[src/rtl/layer0_input_packer.sv]
// layer0_input_packer: collects NUM_FEAT serial FEAT_W-bit features into one packed
// layer-0 input vector. Feature 0 lands in the LSBs. The next vector can be
// collected while the previous one is held on m_data.
// Optional framing checks on s_last are built in when LAYER0_PACK_FRAME_CHK_EN is defined;
// otherwise s_last is ignored and err is tied low.
module layer0_input_packer #(
  parameter int unsigned FEAT_W   = 2,
  parameter int unsigned NUM_FEAT = 32
) (
  input  logic                       clk,
  input  logic                       rst,
  input  logic [FEAT_W-1:0]          s_data,
  input  logic                       s_valid,
  output logic                       s_ready,
  input  logic                       s_last,
  output logic [FEAT_W*NUM_FEAT-1:0] m_data,
  output logic                       m_valid,
  input  logic                       m_ready,
  output logic                       err
);

  localparam int unsigned IdxW = $clog2(NUM_FEAT);
  localparam int unsigned VecW = FEAT_W * NUM_FEAT;

  logic [IdxW-1:0] idx_q, idx_d;
  logic [VecW-1:0] shadow_q, shadow_d;
  logic [VecW-1:0] m_data_q, m_data_d;
  logic            m_valid_q, m_valid_d;
  logic            last_slot;
  logic            accept;
  logic            early_err;
  logic            final_err;

  // The final beat can only be taken when the output register is free or draining.
  always_comb begin
    last_slot = (idx_q == IdxW'(NUM_FEAT - 1));
    s_ready   = !last_slot || !m_valid_q || m_ready;
    accept    = s_valid && s_ready;
  end

`ifdef LAYER0_PACK_FRAME_CHK_EN
  logic err_q;

  assign early_err = accept && s_last && !last_slot;
  assign final_err = accept && !s_last && last_slot;
  assign err       = err_q;

  // One-cycle framing-error pulse.
  always_ff @(posedge clk or posedge rst) begin
    if (rst) begin
      err_q <= 1'b0;
    end else begin
      err_q <= early_err || final_err;
    end
  end
`else
  logic unused_s_last;

  assign unused_s_last = s_last;
  assign early_err     = 1'b0;
  assign final_err     = 1'b0;
  assign err           = 1'b0;
`endif

  // Next-state: fill shadow, publish on the final beat, drain on m_ready.
  always_comb begin
    idx_d     = idx_q;
    shadow_d  = shadow_q;
    m_data_d  = m_data_q;
    m_valid_d = m_valid_q;

    if (m_valid_q && m_ready) begin
      m_valid_d = 1'b0;
    end

    if (accept) begin
      if (early_err || final_err) begin
        // Drop the partial vector; stale shadow bits are overwritten before reuse.
        idx_d = '0;
      end else if (last_slot) begin
        m_data_d                      = shadow_q;
        m_data_d[VecW-1 -: FEAT_W]    = s_data;
        m_valid_d                     = 1'b1;
        idx_d                         = '0;
      end else begin
        shadow_d[int'(idx_q)*FEAT_W +: FEAT_W] = s_data;
        idx_d                                  = idx_q + IdxW'(1);
      end
    end
  end

  // State registers with asynchronous active-high reset.
  always_ff @(posedge clk or posedge rst) begin
    if (rst) begin
      idx_q     <= '0;
      shadow_q  <= '0;
      m_data_q  <= '0;
      m_valid_q <= 1'b0;
    end else begin
      idx_q     <= idx_d;
      shadow_q  <= shadow_d;
      m_data_q  <= m_data_d;
      m_valid_q <= m_valid_d;
    end
  end

  assign m_data  = m_data_q;
  assign m_valid = m_valid_q;

endmodule
[config.mk]
export PLATFORM = asap7
export DESIGN_NAME = layer0_input_packer
export DESIGN_NICKNAME = d
export VERILOG_FILES = /design/src/rtl/layer0_input_packer.sv
export SDC_FILE = /design/constraint.sdc
export NUM_CORES = 1
export LEC_CHECK = 0
export BUFFER_PORTS_ARGS = -buffer_cell BUFx2_ASAP7_75t_R
export CORE_ASPECT_RATIO = 1.25
export CORE_MARGIN = 1.2
export CORE_UTILIZATION = 45
export CORNER = TC
export CTS_CLUSTER_DIAMETER = 20
export DETAILED_ROUTE_END_ITERATION = 7
export PLACE_DENSITY = 0.66
export SYNTH_ARGS = -nofsm -noshare
export SYNTH_HDL_FRONTEND = slang
export SYNTH_SLANG_ARGS = --single-unit
[constraint.sdc]
# times in ps, capacitances in fF
create_clock -name clk -period 610 [get_ports clk]
set_input_delay 30.5 -clock clk [delete_from_list [all_inputs] [get_ports clk]]
set_output_delay 30.5 -clock clk [all_outputs]
set_load 5 [all_outputs]
==> After elaboration in Yosys (flattened, before gate mapping) <==
Cells that the tools add are included.
{ "classes": {"n_shift": 2, "eq_ne": 1, "n_addsub": 2, "n_reduce_logical": 8, "n_mux": 5, "bitwise": 1} }
{ "ops": {"columns": ["op", "count"], "rows": [
  ["$bwmux 64", 1],
  ["$shift 2x34->64 const A", 1],
  ["$shiftx 2x34->64", 1],
  ["$neg 6->34", 1],
  ["$add 5x1->5 const B", 1],
  ["$eq 5x5->1 const B", 1],
  ["$mux 5", 1],
  ["$reduce_and 2->1", 2],
  ["$mux 1", 3],
  ["$logic_and 1x1->1", 2],
  ["$logic_not 1->1", 2],
  ["$logic_or 1x1->1", 2],
  ["$not 1->1", 1]
]} }
{ "word_totals": {"reg_bits": 134, "out_inout_bits": 67, "wordCells": 23, "inputBits": 7} }

==> Longest topological paths before layout <==
Gate-level depths: netlist (run 1).
{ "logic_depth": {"ltp_word": 6, "depth_mapped": 7, "depth_no_buf": 4} }

==> Worst setup path before layout (run 1) <==
OpenSTA, ideal clock, no wires.
{ "synth_timing": {"path_type": "register to register", "from": "reg idx_q[3]", "to": "reg m_data_q[0] (netlist: m_data[0])", "t_arrival_ps": 220.8, "synth_period_minus_slack_ps": 244.3, "path_buffers": 2, "path_slack_ps": 365.7, "setup_time_ps": 23.5, "path_stages_with_launch": 7, "required_time_ps": 586.5, "path_cell_list": "DFFASRHQNx1 INVx1 AND4x2 NAND2x1 BUFx6f BUFx6f AOI21x1"} }
{ "synth_between": {"elab_chain_len": 6} }
{ "synth_rtl": {"columns": ["item", "line_no", "rtl"], "rows": [
  ["start: declaration", "25", "logic [IdxW-1:0] idx_q, idx_d;"],
  ["start signal: assignment", "100", "idx_q <= idx_d;"],
  ["$eq 5x5->1 (*)", "36", "last_slot = (idx_q == IdxW'(NUM_FEAT - 1));"],
  ["$logic_not 1->1", "37", "s_ready = !last_slot || !m_valid_q || m_ready;"],
  ["$logic_or 1x1->1 (2 in a row)", "37", null],
  ["$logic_and 1x1->1", "38", "accept = s_valid && s_ready;"],
  ["$reduce_and 2->1 (no source line) (*)", null, null],
  ["end signal: assignment", "102", "m_data_q <= m_data_d;"],
  ["end: declaration", "27", "logic [VecW-1:0] m_data_q, m_data_d;"]
]} }
Mark *: on every way between the ends. The rest lies on a longest branch, timed or not.
A chain may end at the register's enable or synchronous reset.

==> Final worst setup path (run 1) <==
{ "layout_timing": {"from": "reg idx_q[2]", "to": "reg m_data_q[34] (netlist: m_data[34])"} }
The elaborated chain is that of the path after synthesis.

==> results of run 1 <==
## layout make-up
cell class	instances	area [um2]
clock buffers	28	4.58
flip-flops and latches	132	50.0
inverters	84	3.75
repair buffers	78	5.82
clock inverters	3	0.233
well taps	116	3.38
multi-input cells	324	32.3
tie cells	133	5.82
fillers	1046	91.1
## per-layer routing
layer	vias up	global-route usage	wire length [um]
M2	3378	0.171	618
M7	-	0	0
M1	2170	-	-
M5	2	0.0226	48
M6	0	0	0
M3	309	0.166	878
M4	60	0.0236	135
## what timing repair did
item	CTS	global route
endpoints found under the setup margin	0	0
hold buffers	2	0
endpoints found under the hold margin	33	0
## metrics by stage
step           hold WS [ps]  utilization
5_1_grt                6.79        0.538
6_report               9.98        0.538
2_1_floorplan          50.7            -
3_3_place_gp           57.6        0.512
4_1_cts                8.13        0.538
3_5_place_dp           57.7        0.512
## cell usage after synthesis (all sizes together)
master,instances
DFFASRHQN,132
INV,84
OA21,59
AOI21,55
AND3,54
NAND2,47
BUF,40
AO21,23
NOR2,14
AND4,12
OR4,12
OR5,10
AND2,9
OR2,8
OAI21,6
OR3,6
OAI22,4
AND5,2
AOI22,1
OA211,1
TIEHI,1
TIELO,1
XNOR2,1
## critical path: stages, from the launching register on
cell	delay [ps]
DFFASRHQNx1	120
NOR2x1	53
AND4x2	49
BUFx3	69
AO21x1	39
OA21x2	22
## sequential cells by signal, summed over array words and instances, names as in the netlist
register	count
idx_q	5
m_data	64
m_valid	1
shadow_q	62
## cell families (layout without fill, tap and decap cells)
| family | Yosys count | after routing | synth area share |
|---|---|---|---|
| and+or+nand+nor | 174 | 174 | 0.179 |
| DFF | 132 | 132 | 0.555 |
| AOI/OAI and AO/OA | 149 | 149 | 0.177 |
| buffers and inverters | 124 | 193 | 0.0861 |
| other | 2 | 133 | 0.000970 |
| xor gates and xnor gates | 1 | 1 | 0.00194 |
## power groups by stage
stage	clock [W]	combinational [W]	sequential, W
floorplan	0	0.000393	0.000494
global placement	0	0.000430	0.000524
detailed placement	0	0.000434	0.000526
CTS	0.000247	0.000436	0.000521
global route	0.000255	0.000455	0.000529
finish	0.000243	0.000434	0.000520
## path summary, 6_finish.rpt
check,end,slack [ps]
worst min register to register,m_data[50],57
worst max register to register,m_data[34],204
worst min-delay path,idx_q[1],10
worst max-delay path,m_data[34],204
max in group asynchronous,shadow_q[48],446
min in group asynchronous,m_data[22],10
==> impl_results.md, run 1 <==
- Status: completed
- Switching part of the total power: 0.370
- Slew margin rel.: 0.278
- Setup crit end kind: flop
- FF-to-FF Start: idx_q[2]
- Final Max Slew Viols: 0
- Hold Path Class: in2reg
- Mean Syn Cell Area: approximately 0.15 um2
- Worst Tran Pin Value: 231 ps
- Synthesized cell area: around 90 um2
- H-tree levels: 4
- Max frequency: approximately 2500 MHz
- Clk pin slew, worst setup/hold paths: ~13 ps
- Die area: approximately 270 um2
- Req. time, crit path: about 670 ps
- Fin nets: slightly below 800
- Drt pass-1 iters: 4
- Die height: 18.2 um
- Worst Reg2Reg Path Length in Cells: 5
- RSZ-0062 raised after global routing: false
- Synth area leader: DFFASRHQNx1
- Worst setup margin: ~200 ps
- I/O pin count: 74
- Via count: between 5000 and 6000
- Worst VDD drop: between 2 and 3 mV
- TritonCTS clock tree: done
- Library cells used by synthesis: 31
- Global Route Usage Sum: 0.0784
- Max-cap violation count: 0
- Final HPWL DP: between 1 and 1.5 mm
- Maximum number of pins on one net before global-route repair: 97
- Static Leak: between 70 and 80 nW
- Hold path cells: 4
- #FFs+latches synth: about 130
- Placed cells: 865
- Pre-CTS WS: ~230 ps
- GRT overflow: 0
- Pwr per Cell Area: approximately 11000 nW/um2
- Synthesis warning total: 1
- TNS Setup: 0 ps
- Most frequent cells in the layout: 132 x DFFASRHQNx1, 132 x TIEHIx1, 81 x INVx1, 80 x BUFx2, 59 x OA21x2
- Clock latency at the later pin of the worst-skew pair: between 80 and 90 ps
- Post-CTS Setup Bufs: 0
- Core area: around 200 um2
- Net Sw Power: ~0.00044 W
- N_diodes: 0
- CP Max Fanout: 65
- HP Start: s_valid
- Synth top area share: 0.555
- Minimum clock period: approximately 410 ps
- Arrival @ worst endpoint: roughly 470 ps
- Setup CP Type: reg2reg
- Logic pwr share: 0.362
- DRT Wirelength: ~1.7 mm
- Final Non-Filler Cells: 898
- Cells after Synth: approximately 580
- CP Launch Type: flop
- CTS max path bufs: 2
- PortBufs: 71
- Die W: between 15 and 20 um
- Sequential Power Share: 0.435
- Drt wl/cell: 1.87 um
- Share of layout cells above drive strength 1: 0.248
- Area Growth Syn to Fin: 17.4%
- Drc violations: 0
- Post-route cell area: ~110 um2
- Post-place instance area: approximately 100 um2
- Initial Utilization: 0.458
- Sequential area share after synthesis: 0.555
- Vias in the first global route: around 5500
- Resize count post-CTS: 0
- FP Rows: 58
- Routability Congestion: 0.570
- Clk sink count: 132
- Clock Skew: around 4.3 ps
- Iteration-0 DRC Markers: approximately 150
- # setup viols final: 0
- Pint: approximately 0.00075 W
- Crit. Startpoint: idx_q[2]
- Cts bufs inserted: 17
- Via density: 6.59
- Final hold violation count: 0
- Final Cycle Share: 0.666
- Post-DRT Antenna Nets: 0
- First-pass GRT wire length: around 2.8 mm
- Final Power: between 0.001 and 0.0015 W
- Cells taking the most area after synthesis: DFFASRHQNx1 55%, AOI21x1 7.1%, OA21x2 6.7%
- Clock power share: 0.203
- Clock Root Buffer: BUFx4
No activity file was read; power rests on OpenSTA's default activity.
==> run 2: changes to the inputs <==
ABC_AREA = 1   (was unset)
PLACE_DENSITY = 0.65   (was 0.66)
clock period = 430 ps   (was 610 ps; I/O delays follow)
==> impl_results.md, run 2 <==
- Status: finished, violations left
- Violated checks: hold timing
- CP Launch Type: flop
- Post-DRT Antenna Nets: 0
- WL M3: around 960 um
- H-tree levels: 4
- Setup crit end kind: flop
- Cells taking the most area after synthesis: DFFASRHQNx1 51%, OAI21x1 14%, NAND2x1 11%
- Placed cells: around 960
- Final hold violation count: 7
- Top Layer Used: M5
- DR WL M4: 146 um
- RSZ-0062 raised after global routing: false
- Drt wl/cell: 1.83 um
- Synth area leader: DFFASRHQNx1
- Crit. Startpoint: idx_q[1]
- #FFs+latches synth: around 130
- Slew margin rel.: 0.281
- Global Route Usage Sum: 0.0793
- Clk sink count: ~130
- M2 wire length: around 680 um
- Req. time, crit path: 503 ps
- Maximum number of pins on one net before global-route repair: 74
- CTS max path bufs: 2
- Final Cycle Share: 0.892
- Die height: roughly 19 um
- Worst VDD drop: around 3.5 mV
- Via density: slightly above 6
- Prevailing post-synth register cell: DFFASRHQNx1
- GRT overflow: 0
- Asr flop ratio synth: 1.00
- Initial Utilization: 0.460
- Setup CP Type: reg2reg
- Area Growth Syn to Fin: 19.4%
- Via count: 6152
- Vias in the first global route: approximately 5800
- Fin nets: 880
- Drc violations: 0
- Clock Root Buffer: BUFx4
- Post-CTS Setup Bufs: 0
- DRT Wirelength: approximately 1.8 mm
- Clock Skew: just under 8 ps
- Drt pass-1 iters: 3
- TNS Setup: 0 ps
- Cts bufs inserted: 17
- Share of layout cells above drive strength 1: 0.184
- Routability Congestion: roughly 0.61
- Final HPWL DP: roughly 1.4 mm
- Clock latency at the later pin of the worst-skew pair: 86 ps
- CP Max Fanout: 65
- I/O pin count: 74
- N_diodes: 0
- Library cells used by synthesis: 29
- Cell with the most instances after synthesis: DFFASRHQNx1
- Arrival @ worst endpoint: approximately 460 ps
- FP Rows: 60
- Minimum clock period: between 300 and 400 ps
- Final Non-Filler Cells: ~1000
- Max frequency: around 2600 MHz
- Most frequent cells in the layout: 132 x DFFASRHQNx1, 132 x TIEHIx1, 123 x NAND2x1, 116 x OAI21x1, 115 x INVx1
- Synthesis warning total: 1
- Clk pin slew, worst setup/hold paths: ~15 ps
- PortBufs: 71
- Die W: roughly 16 um
- Pwr per Cell Area: 15300 nW/um2
- Sequential area share after synthesis: 0.512
- Static Leak: between 70 and 80 nW
- Top cells by count, synth: 132 x DFFASRHQNx1, 123 x NAND2x1, 116 x INVx1, 116 x OAI21x1, 40 x NOR2x1
- Die area: just under 300 um2
- Iteration-0 DRC Markers: 120
- Mean Syn Cell Area: 0.148 um2
- Core area: 213 um2
- # setup viols final: 0
- Worst Reg2Reg Path Length in Cells: 7
- Max reg flops: 64
- First-pass GRT wire length: between 2 and 3 mm
- TritonCTS clock tree: done
- Synthesized cell area: around 98 um2
- FF-to-FF Start: idx_q[1]
- Hold_ws: -8.45 ps
- Synth top area share: 0.512
- Max-cap violation count: 0
- Worst Tran Pin Value: about 230 ps
- Hold Path Class: in2async
- Cells after Synth: between 600 and 700
- Final Max Slew Viols: 0
## run 2: routing by layer
metal	vias up	GRT usage
M2	3455	0.176
M3	297	0.164
M6	0	0
M4	66	0.0234
M7	-	0
M5	0	0.0244
M1	2334	-
## run 2: final cells by class
cell class / count / area (um2)
Fill cell: 1163 / 95.9
Tap cell: 120 / 3.50
Tie cell: 133 / 5.82
Sequential cell: 132 / 50.0
Timing Repair Buffer: 91 / 7.38
Inverter: 116 / 5.12
Clock inverter: 9 / 0.787
Clock buffer: 23 / 4.51
Multi-Input combinational cell: 382 / 39.6
## run 2: logic make-up (layout without fill, tap and decap cells)
logic type      after synthesis  in the layout  synth area share
compound gates              153            153             0.179
xor+xnor                      3              3           0.00492
buf+inv                     146            239            0.0825
flops                       132            132             0.512
other cells                   2            133          0.000895
simple gates                226            226             0.221
## run 2: per-stage QoR
stage	hold WS, ps	power, W	utilization	setup WS (ps)	area [um2]
after detailed placement	56.0	0.00141	0.520	75.0	110
after global placement	56.2	0.00140	0.520	79.4	110
after CTS	1.19	0.00179	0.549	73.7	117
after floorplan	41.8	0.00128	-	52.7	103
final	-8.45	0.00178	0.549	46.3	117
after global routing	0.0895	0.00184	0.549	45.6	117
## run 2: final timing paths
path / endpoint / slack, ps
max: m_data[29] / 46
min: m_data[27] / -8
max reg2reg: m_data[29] / 46
min reg2reg: m_data[39] / 52
max in group asynchronous: shadow_q[26] / 319
min in group clk: shadow_q[51] / 3
## run 2: repair_timing
item | CTS | global route
endpoints found under the hold margin | 93 | 1
hold buffers | 12 | 1
gates resized for setup | 0 | 0
## run 2: power by group
part | switching (W) | leakage [nW] | internal [W]
clock network | 0.000154 | 7.59 | 0.000225
registers | 0.000106 | 22.2 | 0.000547
logic | 0.000504 | 44.9 | 0.000246
## run 2: worst max-delay path, cell delays in order, from the launching register on
cell and delay [ps]:
DFFASRHQNx1 99, NOR2x2 34, AND2x4 27, NAND2x1 12, OR3x1 42, BUFx10 39, NAND2x1 44, OAI21x1 16
==> run 3: changes to the inputs <==
==> constraint.sdc (replaced) <==
# times in ps, capacitances in fF
create_clock -name clk -period 450 [get_ports clk]
set_input_delay 45 -clock clk [delete_from_list [all_inputs] [get_ports clk]]
set_output_delay 45 -clock clk [all_outputs]
set_load 5 [all_outputs]
==> impl_results.md, run 3 (synthesis results as in run 2) <==
- N_diodes: 0
- Final Max Slew Viols: 9
- Clock Root Buffer: BUFx4
- PortBufs: 71
- Core area: 213 um2
- Final Non-Filler Cells: 1000
- Clock Skew: between 6 and 7 ps
- Placed cells: about 960
- Clk sink count: around 130
- Static Leak: approximately 73 nW
- Global Route Usage Sum: 0.0783
- Pre-CTS WS: 102 ps
- Final hold violation count: 0
- CTS max path bufs: 2
- Arrival @ worst endpoint: 414 ps
- GRT overflow: 0
- Post-DRT Antenna Nets: 0
- Clock latency at the later pin of the worst-skew pair: 85 ps
- TNS Setup: 0 ps
- Minimum clock period: around 350 ps
- Worst VDD drop: roughly 3.2 mV
- Req. time, crit path: between 500 and 600 ps
- Drc violations: 0
- Worst setup margin: 96.7 ps
- Slew margin rel.: -0.00741
- I/O pin count: 74
- Worst Reg2Reg Path Length in Cells: 8
- Die height: about 19 um
- Setup CP Type: reg2reg
- Cts bufs inserted: 17
- Iteration-0 DRC Markers: around 110
- Die area: 294 um2
- Max frequency: ~2800 MHz
- # setup viols final: 0
- Max reg flops: 64
- Pwr per Cell Area: between 10000 and 15000 nW/um2
- Hold Path Class: in2async
- Via count: approximately 6000
- First-pass GRT wire length: roughly 3.0 mm
- Violated checks: slew limit
- Drt pass-1 iters: 4
- Fin nets: a little under 900
- Routability Congestion: roughly 0.63
- Worst Tran Pin Value: between 300 and 400 ps
- Die W: ~16 um
- RSZ-0062 raised after global routing: false
- Via density: about 6.0
- Final HPWL DP: between 1 and 1.5 mm
- Clk pin slew, worst setup/hold paths: 15 ps
- Drt wl/cell: ~1.8 um
- CP Launch Type: flop
- Post-place instance area: between 100 and 150 um2
- CP Max Fanout: 15
- Setup crit end kind: flop
- DRT Wirelength: 1.78 mm
- FP Rows: 60
- Most frequent cells in the layout: 132 x DFFASRHQNx1, 132 x TIEHIx1, 123 x NAND2x1, 116 x OAI21x1, 115 x INVx1
- Resize count post-CTS: 0
- Max-cap violation count: 0
- Vias in the first global route: a little under 6000
- Post-route cell area: 116 um2
- Share of layout cells above drive strength 1: 0.178
- H-tree levels: 4
- Maximum number of pins on one net before global-route repair: just over 90
- Post-CTS Setup Bufs: 0
- Initial Utilization: 0.460
- TritonCTS clock tree: done
- Status: finished, violations left
- Final Cycle Share: 0.785
- Area Growth Syn to Fin: 18.6%
-- run 3: cell type report --
cell class / instances / area, um2
inverter: 116 / 5.12
sequential: 132 / 50.0
fill: 1172 / 96.7
tie: 133 / 5.82
tap: 120 / 3.50
timing repair buffer: 85 / 6.52
clock buffer: 27 / 4.93
clock inverter: 5 / 0.408
multi-input combinational: 382 / 39.6
-- run 3: metrics by stage --
stage / hold WS, ps / total power, W / utilization
after CTS: 2.47 / 0.00171 / 0.544
after global routing: 4.96 / 0.00176 / 0.545
after floorplan: 54.7 / 0.00122 / -
final: 1.52 / 0.00170 / 0.545
after detailed placement: 56.3 / 0.00135 / 0.519
after global placement: 56.6 / 0.00134 / 0.519
-- run 3: metal layers --
| layer | vias up | global-route usage | wire length, um |
|---|---|---|---|
| M7 | - | 0 | 0 |
| M3 | 230 | 0.161 | 910 |
| M4 | 60 | 0.0248 | 123 |
| M6 | 0 | 0 | 0 |
| M1 | 2322 | - | - |
| M5 | 0 | 0.0213 | 47 |
| M2 | 3415 | 0.176 | 700 |
-- run 3: what timing repair did --
item | 4_1_cts | 5_1_grt
endpoints found under the setup margin | 0 | 0
hold endpoints to repair | 3 | 4
hold buffers | 2 | 2
-- run 3: worst paths after layout --
kind                              startpoint           end  slack (ps)
worst max-delay path                idx_q[2]  shadow_q[22]          97
worst min-delay path                     rst    m_data[26]           2
worst max register to register      idx_q[2]  shadow_q[22]          97
worst min register to register  shadow_q[45]    m_data[45]          51
max in group asynchronous                rst      idx_q[0]         312
min in group clk                     s_valid      idx_q[2]           9
-- run 3: worst max-delay path: stages (launching register included) --
cell         delay, ps
DFFASRHQNx1         63
BUFx3               36
NAND2x2             32
INVx1               19
AOI21x1             19
NOR2x2              32
NOR2x1              70
NAND2x1             31
OAI21x1             20
-- run 3: power by group --
part           switching, W  internal (W)  leakage, nW
clock              0.000136      0.000225         7.64
sequential        0.0000921      0.000523         22.2
combinational      0.000489      0.000234         43.2
total              0.000717      0.000982         73.1
